<file path="src/rtl/reg_bus_arbiter_pkg.sv">
// Shared definitions for the register-bus arbiter: FSM state encoding,
// default timing parameters and requester identifiers.
package reg_bus_arbiter_pkg;

  typedef enum logic [2:0] {
    ARB_IDLE    = 3'd0,
    ARB_SETUP   = 3'd1,
    ARB_STROBE  = 3'd2,
    ARB_CAPTURE = 3'd3,
    ARB_RECOVER = 3'd4
  } arb_state_t;

  localparam int DEF_STROBE_CYC = 4;
  localparam int DEF_GAP_CYC    = 3;
  localparam int DEF_ADR_W      = 7;

  localparam logic OWNER_A = 1'b0;
  localparam logic OWNER_B = 1'b1;

endpackage

</file>
<file path="src/rtl/reg_bus_arbiter_if.sv">
// Bundle of both requester handshakes plus the register host bus.
// master = requesters/register block side, slave = the arbiter.
interface reg_bus_arbiter_if #(
  parameter int ADR_W = 7
);
  logic             a_req_i;
  logic             a_we_i;
  logic [ADR_W-1:0] a_adr_i;
  logic [15:0]      a_wdat_i;
  logic             a_ack_o;
  logic [15:0]      a_rdat_o;

  logic             b_req_i;
  logic             b_we_i;
  logic [ADR_W-1:0] b_adr_i;
  logic [15:0]      b_wdat_i;
  logic             b_ack_o;
  logic [15:0]      b_rdat_o;

  logic             cs_o;
  logic             we_o;
  logic             oe_o;
  logic [ADR_W-1:0] adr_o;
  logic [15:0]      dat_o;
  logic [15:0]      dat_i;

  modport master (
    output a_req_i, a_we_i, a_adr_i, a_wdat_i,
    input  a_ack_o, a_rdat_o,
    output b_req_i, b_we_i, b_adr_i, b_wdat_i,
    input  b_ack_o, b_rdat_o,
    input  cs_o, we_o, oe_o, adr_o, dat_o,
    output dat_i
  );

  modport slave (
    input  a_req_i, a_we_i, a_adr_i, a_wdat_i,
    output a_ack_o, a_rdat_o,
    input  b_req_i, b_we_i, b_adr_i, b_wdat_i,
    output b_ack_o, b_rdat_o,
    output cs_o, we_o, oe_o, adr_o, dat_o,
    input  dat_i
  );
endinterface

</file>
<file path="src/rtl/reg_bus_arbiter_rr.sv">
// Two-way round-robin grant picker; purely combinational.
// On contention the side that did not win last time is chosen.
module reg_arb_rr
  import reg_bus_arbiter_pkg::*;
(
  input  logic i_req_a,
  input  logic i_req_b,
  input  logic i_last_owner,
  output logic o_gnt_vld,
  output logic o_gnt_id
);

  assign o_gnt_vld = i_req_a | i_req_b;
  assign o_gnt_id  = (i_req_a && i_req_b) ? ~i_last_owner
                   : (i_req_b ? OWNER_B : OWNER_A);

endmodule

</file>
<file path="src/rtl/reg_bus_arbiter.sv">
// Arbitrates two single-word requesters onto the control-register host bus,
// producing held cs/we/oe strobes followed by a recovery gap.
module reg_bus_arbiter
  import reg_bus_arbiter_pkg::*;
#(
  parameter int STROBE_CYC = DEF_STROBE_CYC,
  parameter int GAP_CYC    = DEF_GAP_CYC,
  parameter int ADR_W      = DEF_ADR_W
) (
  input  logic             clk_i,
  input  logic             rst_n_i,
  reg_bus_arbiter_if.slave bus,
  output logic             busy_o,
  output logic             owner_o
);

  generate
    if (STROBE_CYC < 3 || STROBE_CYC > 15) begin : g_bad_strobe
      $error("STROBE_CYC must be within 3..15");
    end
    if (GAP_CYC < 2 || GAP_CYC > 15) begin : g_bad_gap
      $error("GAP_CYC must be within 2..15");
    end
  endgenerate

  localparam logic [3:0] STROBE_LD = 4'(STROBE_CYC);
  localparam logic [3:0] GAP_LD    = 4'(GAP_CYC);

  arb_state_t       r_state;
  logic [3:0]       r_cnt;
  logic             r_rr_last;
  logic             r_owner;
  logic             r_busy;
  logic             r_acc_we;
  logic             r_cs;
  logic             r_we;
  logic             r_oe;
  logic [ADR_W-1:0] r_adr;
  logic [15:0]      r_dat;
  logic             r_a_ack;
  logic             r_b_ack;
  logic [15:0]      r_a_rdat;
  logic [15:0]      r_b_rdat;

  logic             w_gnt_vld;
  logic             w_gnt_id;
  logic             w_sel_we;
  logic [ADR_W-1:0] w_sel_adr;
  logic [15:0]      w_sel_wdat;

  // r_rr_last resets to B so that A wins the first contended grant.
  reg_arb_rr u_rr (
    .i_req_a     (bus.a_req_i),
    .i_req_b     (bus.b_req_i),
    .i_last_owner(r_rr_last),
    .o_gnt_vld   (w_gnt_vld),
    .o_gnt_id    (w_gnt_id)
  );

  assign w_sel_we   = (w_gnt_id == OWNER_B) ? bus.b_we_i   : bus.a_we_i;
  assign w_sel_adr  = (w_gnt_id == OWNER_B) ? bus.b_adr_i  : bus.a_adr_i;
  assign w_sel_wdat = (w_gnt_id == OWNER_B) ? bus.b_wdat_i : bus.a_wdat_i;

  always_ff @(posedge clk_i or negedge rst_n_i) begin
    if (!rst_n_i) begin
      r_state   <= ARB_IDLE;
      r_cnt     <= 4'd0;
      r_rr_last <= OWNER_B;
      r_owner   <= OWNER_A;
      r_busy    <= 1'b0;
      r_acc_we  <= 1'b0;
      r_cs      <= 1'b0;
      r_we      <= 1'b0;
      r_oe      <= 1'b0;
      r_adr     <= '0;
      r_dat     <= 16'h0000;
      r_a_ack   <= 1'b0;
      r_b_ack   <= 1'b0;
      r_a_rdat  <= 16'h0000;
      r_b_rdat  <= 16'h0000;
    end else begin
      r_a_ack <= 1'b0;
      r_b_ack <= 1'b0;
      case (r_state)
        ARB_IDLE: begin
          if (w_gnt_vld) begin
            r_state   <= ARB_SETUP;
            r_busy    <= 1'b1;
            r_owner   <= w_gnt_id;
            r_rr_last <= w_gnt_id;
            r_acc_we  <= w_sel_we;
            r_adr     <= w_sel_adr;
            // Reads leave the previous write data parked on dat_o.
            if (w_sel_we) begin
              r_dat <= w_sel_wdat;
            end
          end
        end
        ARB_SETUP: begin
          r_state <= ARB_STROBE;
          r_cnt   <= STROBE_LD;
          r_cs    <= 1'b1;
          r_we    <= r_acc_we;
          r_oe    <= ~r_acc_we;
        end
        ARB_STROBE: begin
          if (r_cnt == 4'd1) begin
            r_state <= ARB_CAPTURE;
            r_cs    <= 1'b0;
            r_we    <= 1'b0;
            r_oe    <= 1'b0;
            if (r_owner == OWNER_B) begin
              r_b_ack <= 1'b1;
              if (!r_acc_we) begin
                r_b_rdat <= bus.dat_i;
              end
            end else begin
              r_a_ack <= 1'b1;
              if (!r_acc_we) begin
                r_a_rdat <= bus.dat_i;
              end
            end
          end else begin
            r_cnt <= r_cnt - 4'd1;
          end
        end
        ARB_CAPTURE: begin
          r_state <= ARB_RECOVER;
          r_cnt   <= GAP_LD;
        end
        ARB_RECOVER: begin
          if (r_cnt == 4'd1) begin
            r_state <= ARB_IDLE;
            r_busy  <= 1'b0;
          end else begin
            r_cnt <= r_cnt - 4'd1;
          end
        end
        default: begin
          r_state <= ARB_IDLE;
          r_busy  <= 1'b0;
        end
      endcase
    end
  end

  assign bus.cs_o     = r_cs;
  assign bus.we_o     = r_we;
  assign bus.oe_o     = r_oe;
  assign bus.adr_o    = r_adr;
  assign bus.dat_o    = r_dat;
  assign bus.a_ack_o  = r_a_ack;
  assign bus.b_ack_o  = r_b_ack;
  assign bus.a_rdat_o = r_a_rdat;
  assign bus.b_rdat_o = r_b_rdat;
  assign busy_o       = r_busy;
  assign owner_o      = r_owner;

endmodule
</file>
<file path="src/flat_wrapper.sv">
// flat-port wrapper written by rule: the top's interface ports become plain ports
module reg_bus_arbiter_flat import reg_bus_arbiter_pkg::*;
#(
  parameter int STROBE_CYC = DEF_STROBE_CYC,
  parameter int GAP_CYC    = DEF_GAP_CYC,
  parameter int ADR_W      = DEF_ADR_W
)
  (clk_i, rst_n_i, busy_o, owner_o, bus_a_req_i, bus_a_we_i, bus_a_adr_i, bus_a_wdat_i, bus_a_ack_o, bus_a_rdat_o, bus_b_req_i, bus_b_we_i, bus_b_adr_i, bus_b_wdat_i, bus_b_ack_o, bus_b_rdat_o, bus_cs_o, bus_we_o, bus_oe_o, bus_adr_o, bus_dat_o, bus_dat_i);
  reg_bus_arbiter_if #(.ADR_W(ADR_W)) bus_i ();
  input  logic clk_i;
  input  logic rst_n_i;
  output logic busy_o;
  output logic owner_o;
  input wire logic [$bits(bus_i.a_req_i)-1:0] bus_a_req_i;
  input wire logic [$bits(bus_i.a_we_i)-1:0] bus_a_we_i;
  input wire logic [$bits(bus_i.a_adr_i)-1:0] bus_a_adr_i;
  input wire logic [$bits(bus_i.a_wdat_i)-1:0] bus_a_wdat_i;
  output wire logic [$bits(bus_i.a_ack_o)-1:0] bus_a_ack_o;
  output wire logic [$bits(bus_i.a_rdat_o)-1:0] bus_a_rdat_o;
  input wire logic [$bits(bus_i.b_req_i)-1:0] bus_b_req_i;
  input wire logic [$bits(bus_i.b_we_i)-1:0] bus_b_we_i;
  input wire logic [$bits(bus_i.b_adr_i)-1:0] bus_b_adr_i;
  input wire logic [$bits(bus_i.b_wdat_i)-1:0] bus_b_wdat_i;
  output wire logic [$bits(bus_i.b_ack_o)-1:0] bus_b_ack_o;
  output wire logic [$bits(bus_i.b_rdat_o)-1:0] bus_b_rdat_o;
  output wire logic [$bits(bus_i.cs_o)-1:0] bus_cs_o;
  output wire logic [$bits(bus_i.we_o)-1:0] bus_we_o;
  output wire logic [$bits(bus_i.oe_o)-1:0] bus_oe_o;
  output wire logic [$bits(bus_i.adr_o)-1:0] bus_adr_o;
  output wire logic [$bits(bus_i.dat_o)-1:0] bus_dat_o;
  input wire logic [$bits(bus_i.dat_i)-1:0] bus_dat_i;
  assign bus_i.a_req_i = bus_a_req_i;
  assign bus_i.a_we_i = bus_a_we_i;
  assign bus_i.a_adr_i = bus_a_adr_i;
  assign bus_i.a_wdat_i = bus_a_wdat_i;
  assign bus_a_ack_o = bus_i.a_ack_o;
  assign bus_a_rdat_o = bus_i.a_rdat_o;
  assign bus_i.b_req_i = bus_b_req_i;
  assign bus_i.b_we_i = bus_b_we_i;
  assign bus_i.b_adr_i = bus_b_adr_i;
  assign bus_i.b_wdat_i = bus_b_wdat_i;
  assign bus_b_ack_o = bus_i.b_ack_o;
  assign bus_b_rdat_o = bus_i.b_rdat_o;
  assign bus_cs_o = bus_i.cs_o;
  assign bus_we_o = bus_i.we_o;
  assign bus_oe_o = bus_i.oe_o;
  assign bus_adr_o = bus_i.adr_o;
  assign bus_dat_o = bus_i.dat_o;
  assign bus_i.dat_i = bus_dat_i;
  reg_bus_arbiter #(.STROBE_CYC(STROBE_CYC), .GAP_CYC(GAP_CYC), .ADR_W(ADR_W)) u_core (.clk_i(clk_i), .rst_n_i(rst_n_i), .bus(bus_i), .busy_o(busy_o), .owner_o(owner_o));
endmodule
</file>
<file path="config.mk">
export PLATFORM = asap7
export DESIGN_NAME = reg_bus_arbiter_flat
export DESIGN_NICKNAME = d
export VERILOG_FILES = /design/src/rtl/reg_bus_arbiter_pkg.sv /design/src/rtl/reg_bus_arbiter_if.sv /design/src/rtl/reg_bus_arbiter_rr.sv /design/src/rtl/reg_bus_arbiter.sv /design/src/flat_wrapper.sv
export SDC_FILE = /design/constraint.sdc
export NUM_CORES = 1
export LEC_CHECK = 0
export BUFFER_PORTS_ARGS = -buffer_cell BUFx2_ASAP7_75t_R
export CORE_MARGIN = 2
export CORE_UTILIZATION = 53
export CORNER = TC
export DETAILED_ROUTE_END_ITERATION = 10
export HOLD_SLACK_MARGIN = 10.0
export PLACE_DENSITY = 0.86
export REMOVE_ABC_BUFFERS = 1
export SETUP_SLACK_MARGIN = 20.0
export SLEW_MARGIN = 10
export SYNTH_ARGS = -nofsm -noshare
export SYNTH_HDL_FRONTEND = slang
export SYNTH_SLANG_ARGS = --single-unit
</file>
<file path="constraint.sdc">
# times in ps, capacitances in fF
create_clock -name clk_i -period 286 [get_ports clk_i]
set_input_delay 28.6 -clock clk_i [delete_from_list [all_inputs] [get_ports clk_i]]
set_output_delay 28.6 -clock clk_i [all_outputs]
set_load 2 [all_outputs]
</file>
==> results of run 1 <==
==> flip-flops by register name, summed over array words and instances, names as in the netlist <==
register             count
u_core.busy_o            1
u_core.bus.we_o          1
u_core.r_rr_last         1
u_core.owner_o           1
u_core.bus.oe_o          1
u_core.r_cnt             4
u_core.bus.a_rdat_o     16
u_core.r_state           3
u_core.bus.dat_o        16
u_core.bus.a_ack_o       1
u_core.bus.cs_o          1
u_core.bus.adr_o         7
u_core.bus.b_ack_o       1
u_core.r_acc_we          1
u_core.bus.b_rdat_o     16
==> cell type report <==
type | count | share of cell area (%)
inverters | 73 | 4.201
clock inverters | 4 | 0.4353
multi-input cells | 218 | 28.22
tie cells | 71 | 4.031
clock buffers | 12 | 1.438
flip-flops and latches | 71 | 34.94
repair buffers | 237 | 24.02
well taps | 72 | 2.725
==> kinds of logic (layout without fill, tap and decap cells) <==
logic type	Yosys count	in the layout	share of synthesized area [%]
and+or+nand+nor	133	133	22.89
buffers and inverters	93	326	10.11
AOI/OAI and AO/OA	84	84	16.44
DFF	71	71	50.18
other	1	71	0.08154
xor gates and xnor gates	1	1	0.2990
==> timing repair <==
item,in CTS,in global routing
resized for setup,1,20
endpoints found under the setup margin,16,42
cloned,0,5
pin swaps,0,13
setup buffers,1,8
hold buffers,64,15
hold endpoints to repair,64,23
==> placed cells by master (no fill, tap or decap), types with 3 or more instances in the layout <==
cell | netlist | final
NOR2x1 | 18 | 11
NAND2x1 | 51 | 50
AND2x2 | 18 | 18
NOR2x2 | 0 | 7
BUFx6f | 3 | 8
OR3x1 | 11 | 11
OA211x2 | 5 | 5
AOI21x1 | 18 | 18
INVx1 | 70 | 70
BUFx2 | 8 | 218
AND4x1 | 21 | 21
AO21x1 | 22 | 22
TIEHIx1 | 1 | 71
DFFASRHQNx1 | 71 | 71
OAI21x1 | 3 | 3
AND3x1 | 8 | 7
INVx2 | 3 | 3
BUFx3 | 6 | 17
OA21x2 | 31 | 31
==> stage by stage <==
| stage | setup TNS [ps] | instances | instance area, um2 | power (W) |
|---|---|---|---|---|
| floorplan | -2420 | 433 | 54.51 | 0.001034 |
| global placement | 0 | 649 | 67.68 | 0.001261 |
| detailed placement | 0 | 649 | 67.68 | 0.001278 |
| CTS | 0 | 730 | 73.94 | 0.001464 |
| global route | -32.41 | 758 | 77.04 | 0.001561 |
| finish | 0 | 758 | 77.04 | 0.001504 |
==> report_power, final <==
group | internal (W) | switching, W | leakage, nW
Clock | 0.0000678 | 0.000104 | 1.61
Combinational | 0.000385 | 0.000388 | 44.3
Sequential | 0.000453 | 0.000105 | 11.9
Total | 0.000906 | 0.000597 | 57.8
==> per-layer routing <==
layer  routed length (um)  up-vias  share of wire (%)
M1                      -     1750                  -
M2                    484     2453                 32
M3                    722      432                 48
M4                    250       57                 17
M5                     54        2                3.6
M6                      0        2                  0
M7                      1        -              0.066
==> final timing paths <==
| check | startpoint | endpoint | slack, ps | cells past startpoint |
|---|---|---|---|---|
| max | u_core.r_cnt[1] | u_core.bus.b_rdat_o[6] | 1 | 6 |
| min | bus_b_wdat_i[5] | u_core.bus.dat_o[5] | 14 | 4 |
| max reg2reg | u_core.r_cnt[1] | u_core.bus.b_rdat_o[6] | 1 | 6 |
| min reg2reg | u_core.bus.dat_o[5] | u_core.bus.dat_o[5] | 56 | 1 |
| max in group asynchronous | rst_n_i | u_core.r_rr_last | 200 | 5 |
| min in group asynchronous | rst_n_i | u_core.bus.dat_o[7] | 23 | 5 |
==> critical path, stage by stage (launching register included) <==
cell         delay, ps
DFFASRHQNx1         69
INVx2               13
OR4x1               44
OR5x1               64
BUFx10              35
NAND2x1             15
OA21x2              24
==> results.txt, run 1 <==
Status -> complete, no violations
WL final -> 1513 um
Boundary pin count -> 130
Port Buffers -> 129
Startpoint Class -> flip-flop
Post-DP HPWL -> 1028 um
Remaining global-route overflow -> 0
Grt M3 use -> 16.19%
Clock Latency Late Sink -> 64 ps
GR Layer Usage M4 -> 5.428%
Final clock skew -> 6.309 ps
Longest Clk Path Bufs -> 2
Routability cong. -> 0.5626
Dpl ws -> 4.649 ps
DR WL/cell -> 1.996 um
CP Data Arrival Time -> 332 ps
Final ANT Viol Nets -> 0
Period utilization -> 99.57%
Top cells by area, synth -> DFFASRHQNx1 (50%), NAND2x1 (8.3%), OA21x2 (5.9%)
DR vias/cell -> 6.195
Largest area contributor in the netlist -> DFFASRHQNx1
Final hold slack -> 14.39 ps
Critical Path Fanout Max -> 8
Setup crit end kind -> flip-flop
# clock sinks -> 71
Headroom to the max-slew limit -> 62.79%
Area Growth Syn to Fin -> 43.63%
Worst-path clk slew -> 36 ps
Multi-input logic area -> 21.74 um2
Number of buffers created by CTS -> 9
Grt peak-use layer -> M2
M2 Track Usage GR -> 17.30%
Sequential share of the synthesized area -> 50.18%
Maximum vdd drop -> 6.755 mV
Core box area -> 97.10 um2
Leak -> 57.79 nW
Final Core Density -> 79.34%
First-pass GRT wire length -> 2157 um
Die width -> 14.06 um
CTS tree -> done
Register area -> 26.91 um2
Avg Cell Area, Syn -> 0.1401 um2
Final setup violation count -> 0
Antenna Cells -> 0
Setup ws final -> 1.231 ps
Via count -> 4696
Async SR Flop Fraction -> 100.0%
Worst hold path class -> input port to flip-flop
Fillers -> 426
Max_cap viols -> 0
PwrDens -> 19520 nW/um2
Hold Vio Cnt, Final -> 0
Slew Viols, Final -> 0
Root buf cell -> BUFx2
Syn Std Cell Area -> 53.64 um2
First-pass DRT Iterations -> 4
Crit path required time -> 333 ps
Vias in the first global route -> 4217
Slew @ Worst Pin -> 119.1 ps
Share of cells above drive strength 1 -> 47.23%
Initial detailed-routing violation count -> 70
Commonest cells in the netlist -> DFFASRHQNx1 (71), INVx1 (70), NAND2x1 (51)
Die Ht -> 14.06 um
Yosys Warn Count -> 1
Synth cell types -> 30
Row count -> 36
Synth Register Bits -> 71
# DRC -> 0
Die area -> 197.7 um2
Post-synth top area share -> 50.18%
Min cycle time layout -> 284.8 ps
Peak Freq -> 3.512 GHz
Top_reg_cell synth -> DFFASRHQNx1
Fin nets -> 749
Largest net degree at the start of global routing -> 55
RSZ-0062 raised after global routing -> true
Htree depth -> 3
Post-Syn Instances -> 383
Top-count cell post-synth -> DFFASRHQNx1
Crit path kind -> flip-flop to flip-flop
Total track usage -> 8.438%
Initial Util -> 55.24%
No activity file was read; power rests on OpenSTA's default activity.
==> run 2: changes to the inputs <==
Settings changed: CORE_ASPECT_RATIO set to 1.2.
==> run 2 against run 1 <==
  * Count of clock-buffer cells in the layout rose by 1
  * First-iteration DRC count is 14% higher
  * Register-to-register slack improved by 7 ps
  * Clock skew decreased by 3.0 ps
  * Sequential share of layout area up 1.8 points
  * Largest power group unchanged
==> results.txt, run 2 (synthesis gave the netlist of run 1 again) <==
Status -> complete, no violations (unchanged)
Net Sw Power -> 0.0005702 W (was 0.0005974 W)
Leading cell type in the layout, fill and taps excluded -> BUFx2 (unchanged)
Most frequent cells in the layout -> BUFx2 (166), DFFASRHQNx1 (71), TIEHIx1 (71), INVx1 (70), NAND2x1 (51) (was BUFx2 (218), DFFASRHQNx1 (71), TIEHIx1 (71), INVx1 (70), NAND2x1 (50))
Final Core Density -> 74.35% (was 79.34%)
Total track usage -> 7.980% (was 8.438%)
Via count -> 4292 (was 4696)
Register share of total power -> 36.9% (was 37.1%)
Startpoint Class -> flip-flop (unchanged)
Slowest-stage cell, CP -> DFFASRHQNx1 (unchanged)
Internal power -> 0.0009302 W (was 0.0009061 W)
Port Buffers -> 129 (unchanged)
Core box area -> 98.56 um2 (was 97.10 um2)
Share of cells above drive strength 1 -> 41.94% (was 47.23%)
Hold Vio Cnt, Final -> 0 (unchanged)
Area Growth Syn to Fin -> 36.61% (was 43.63%)
Row count -> 40 (was 36)
Dpl ws -> 7.430 ps (was 4.649 ps)
Worst-path clk slew -> 21 ps (was 36 ps)
Crit path capture -> u_core.bus.b_rdat_o[8] (was u_core.bus.b_rdat_o[6])
Htree depth -> 3 (unchanged)
Initial Util -> 54.42% (was 55.24%)
Min cycle time layout -> 278.0 ps (was 284.8 ps)
Crit path required time -> 330 ps (was 333 ps)
Longest Clk Path Bufs -> 2 (unchanged)
Slowest stage delay, CP -> 64 ps (was 69 ps)
DR WL/cell -> 1.832 um (was 1.996 um)
Combinational power share -> 49.7% (was 51.4%)
Switch share -> 38.00% (was 39.73%)
Largest net degree at the start of global routing -> 38 (was 55)
Worst Setup SP -> u_core.r_cnt[2] (was u_core.r_cnt[1])
First-pass GRT wire length -> 2089 um (was 2157 um)
Critical Path Fanout Max -> 32 (was 8)
RSZ-0062 raised after global routing -> true (unchanged)
PwrDens -> 20480 nW/um2 (was 19520 nW/um2)
Leak -> 52.68 nW (was 57.79 nW)
Die width -> 13.18 um (was 14.06 um)
# DRC -> 0 (unchanged)
Boundary pin count -> 130 (unchanged)
Number of buffers created by CTS -> 9 (unchanged)
Critical path buffers and inverters -> 2 (unchanged)
Worst reg2reg path depth -> 6 (unchanged)
Initial detailed-routing violation count -> 80 (was 70)
Setup ws final -> 7.999 ps (was 1.231 ps)
Crit path depth -> 6 (unchanged)
Antenna Cells -> 0 (unchanged)
Setup TNS -> 0 ps (unchanged)
Crit path kind -> flip-flop to flip-flop (unchanged)
CP Data Arrival Time -> 322 ps (was 332 ps)
DR vias/cell -> 5.969 (was 6.195)
Final ANT Viol Nets -> 0 (unchanged)
Worst hold path class -> input port to flip-flop (unchanged)
First-pass DRT Iterations -> 4 (unchanged)
Final clock skew -> 3.290 ps (was 6.309 ps)
Die area -> 198.0 um2 (was 197.7 um2)
Maximum vdd drop -> 8.272 mV (was 6.755 mV)
Period utilization -> 97.20% (was 99.57%)
Root buf cell -> BUFx4 (was BUFx2)
CTS tree -> done (unchanged)
Fin nets -> 703 (was 749)
Max_cap viols -> 0 (unchanged)
Setup crit end kind -> flip-flop (unchanged)
Slew @ Worst Pin -> 110.9 ps (was 119.1 ps)
Clock Latency Late Sink -> 61 ps (was 64 ps)
Reg2reg start -> u_core.r_cnt[2] (was u_core.r_cnt[1])
R2R Setup Slk -> 8 ps (was 1 ps)
Final setup violation count -> 0 (unchanged)
Peak Freq -> 3.597 GHz (was 3.512 GHz)
WL final -> 1317 um (was 1513 um)
Post-DP HPWL -> 1038 um (was 1028 um)
Routability cong. -> 0.5244 (was 0.5626)
FF-to-FF End -> u_core.bus.b_rdat_o[8] (was u_core.bus.b_rdat_o[6])
Remaining global-route overflow -> 0 (unchanged)
Critical Path, Cell by Cell -> INVx2 -> OR4x1 -> OR5x1 -> BUFx10 -> NAND2x1 -> OA21x2 (unchanged)
Slew Viols, Final -> 0 (unchanged)
# clock sinks -> 71 (unchanged)
Vias in the first global route -> 4141 (was 4217)
Die Ht -> 15.02 um (was 14.06 um)
Cell family with most CP delay -> simple AND/OR/NAND/NOR gates (unchanged)
Headroom to the max-slew limit -> 65.35% (was 62.79%)
Clock network fraction of design power -> 13.4% (was 11.5%)
[run 2: cell types whose count changed in the layout (fill, tap and decap cells not counted), moves of 3 or more]
cell / previous run / this run
BUFx4: 1 / 9
BUFx6f: 8 / 5
NOR2x2: 7 / 0
BUFx2: 218 / 166
BUFx3: 17 / 20
NOR2x1: 11 / 18
[run 2: repair_timing]
item | CTS | global route
pin swaps | 0 | 1
setup buffers | 2 | 3
resized for setup | 1 | 0
endpoints found under the setup margin | 31 | 47
endpoints found under the hold margin | 49 | 0
cloned | 0 | 0
hold buffers | 36 | 0
[run 2: cell type report]
type | count | area [um2]
flip-flops and latches | 71 | 26.91
fillers | 487 | 25.28
multi-input cells | 218 | 21.26
repair buffers | 191 | 14.71
inverters | 73 | 3.237
tie cells | 71 | 3.106
well taps | 80 | 2.333
clock buffers | 13 | 1.575
clock inverters | 2 | 0.1458
[run 2: per-stage QoR]
step                total power (W)  std cells  hold slack, ps  instance area (um2)
floorplan                  0.001034        433           1.932                54.51
global placement           0.001268        663           43.92                68.44
detailed placement         0.001284        663           44.43                68.44
CTS                        0.001495        716           12.96                73.02
global route               0.001558        719           13.07                73.28
finish                     0.001500        719           14.60                73.28
[run 2: metal layers]
layer	routed length, um	GRT usage (%)	up-vias
M7	0	0	-
M6	0	0	0
M5	49	2.869	0
M4	216	5.392	53
M3	600	15.05	318
M2	450	16.15	2264
M1	-	-	1657
[run 2: worst min path at each step]
| stage | cells after the start | startpoint | slack (ps) | to |
|---|---|---|---|---|
| final | 4 | bus_a_wdat_i[0] | 15 | u_core.bus.dat_o[0] |
| after global routing | 4 | bus_a_wdat_i[5] | 13 | u_core.bus.dat_o[5] |
| after CTS | 4 | bus_a_wdat_i[13] | 13 | u_core.bus.dat_o[13] |
| after detailed placement | 1 | rst_n_i | 44 | u_core.bus.dat_o[5] |
| after global placement | 1 | rst_n_i | 44 | u_core.bus.adr_o[1] |
| after floorplan | 0 | rst_n_i | 2 | u_core.r_rr_last |
[run 2: power groups by stage]
stage | clock network [W] | registers (W) | logic, W
global route | 0.000211 | 0.000561 | 0.000786
CTS | 0.000202 | 0.000553 | 0.000740
global placement | 0 | 0.000560 | 0.000708
floorplan | 0 | 0.000562 | 0.000472
detailed placement | 0 | 0.000561 | 0.000723
finish | 0.000201 | 0.000553 | 0.000746
[run 2: tightest hold or removal path: stages]
cell     delay (ps)
BUFx2            14
NAND2x1           8
AND4x1           16
AOI21x1           8
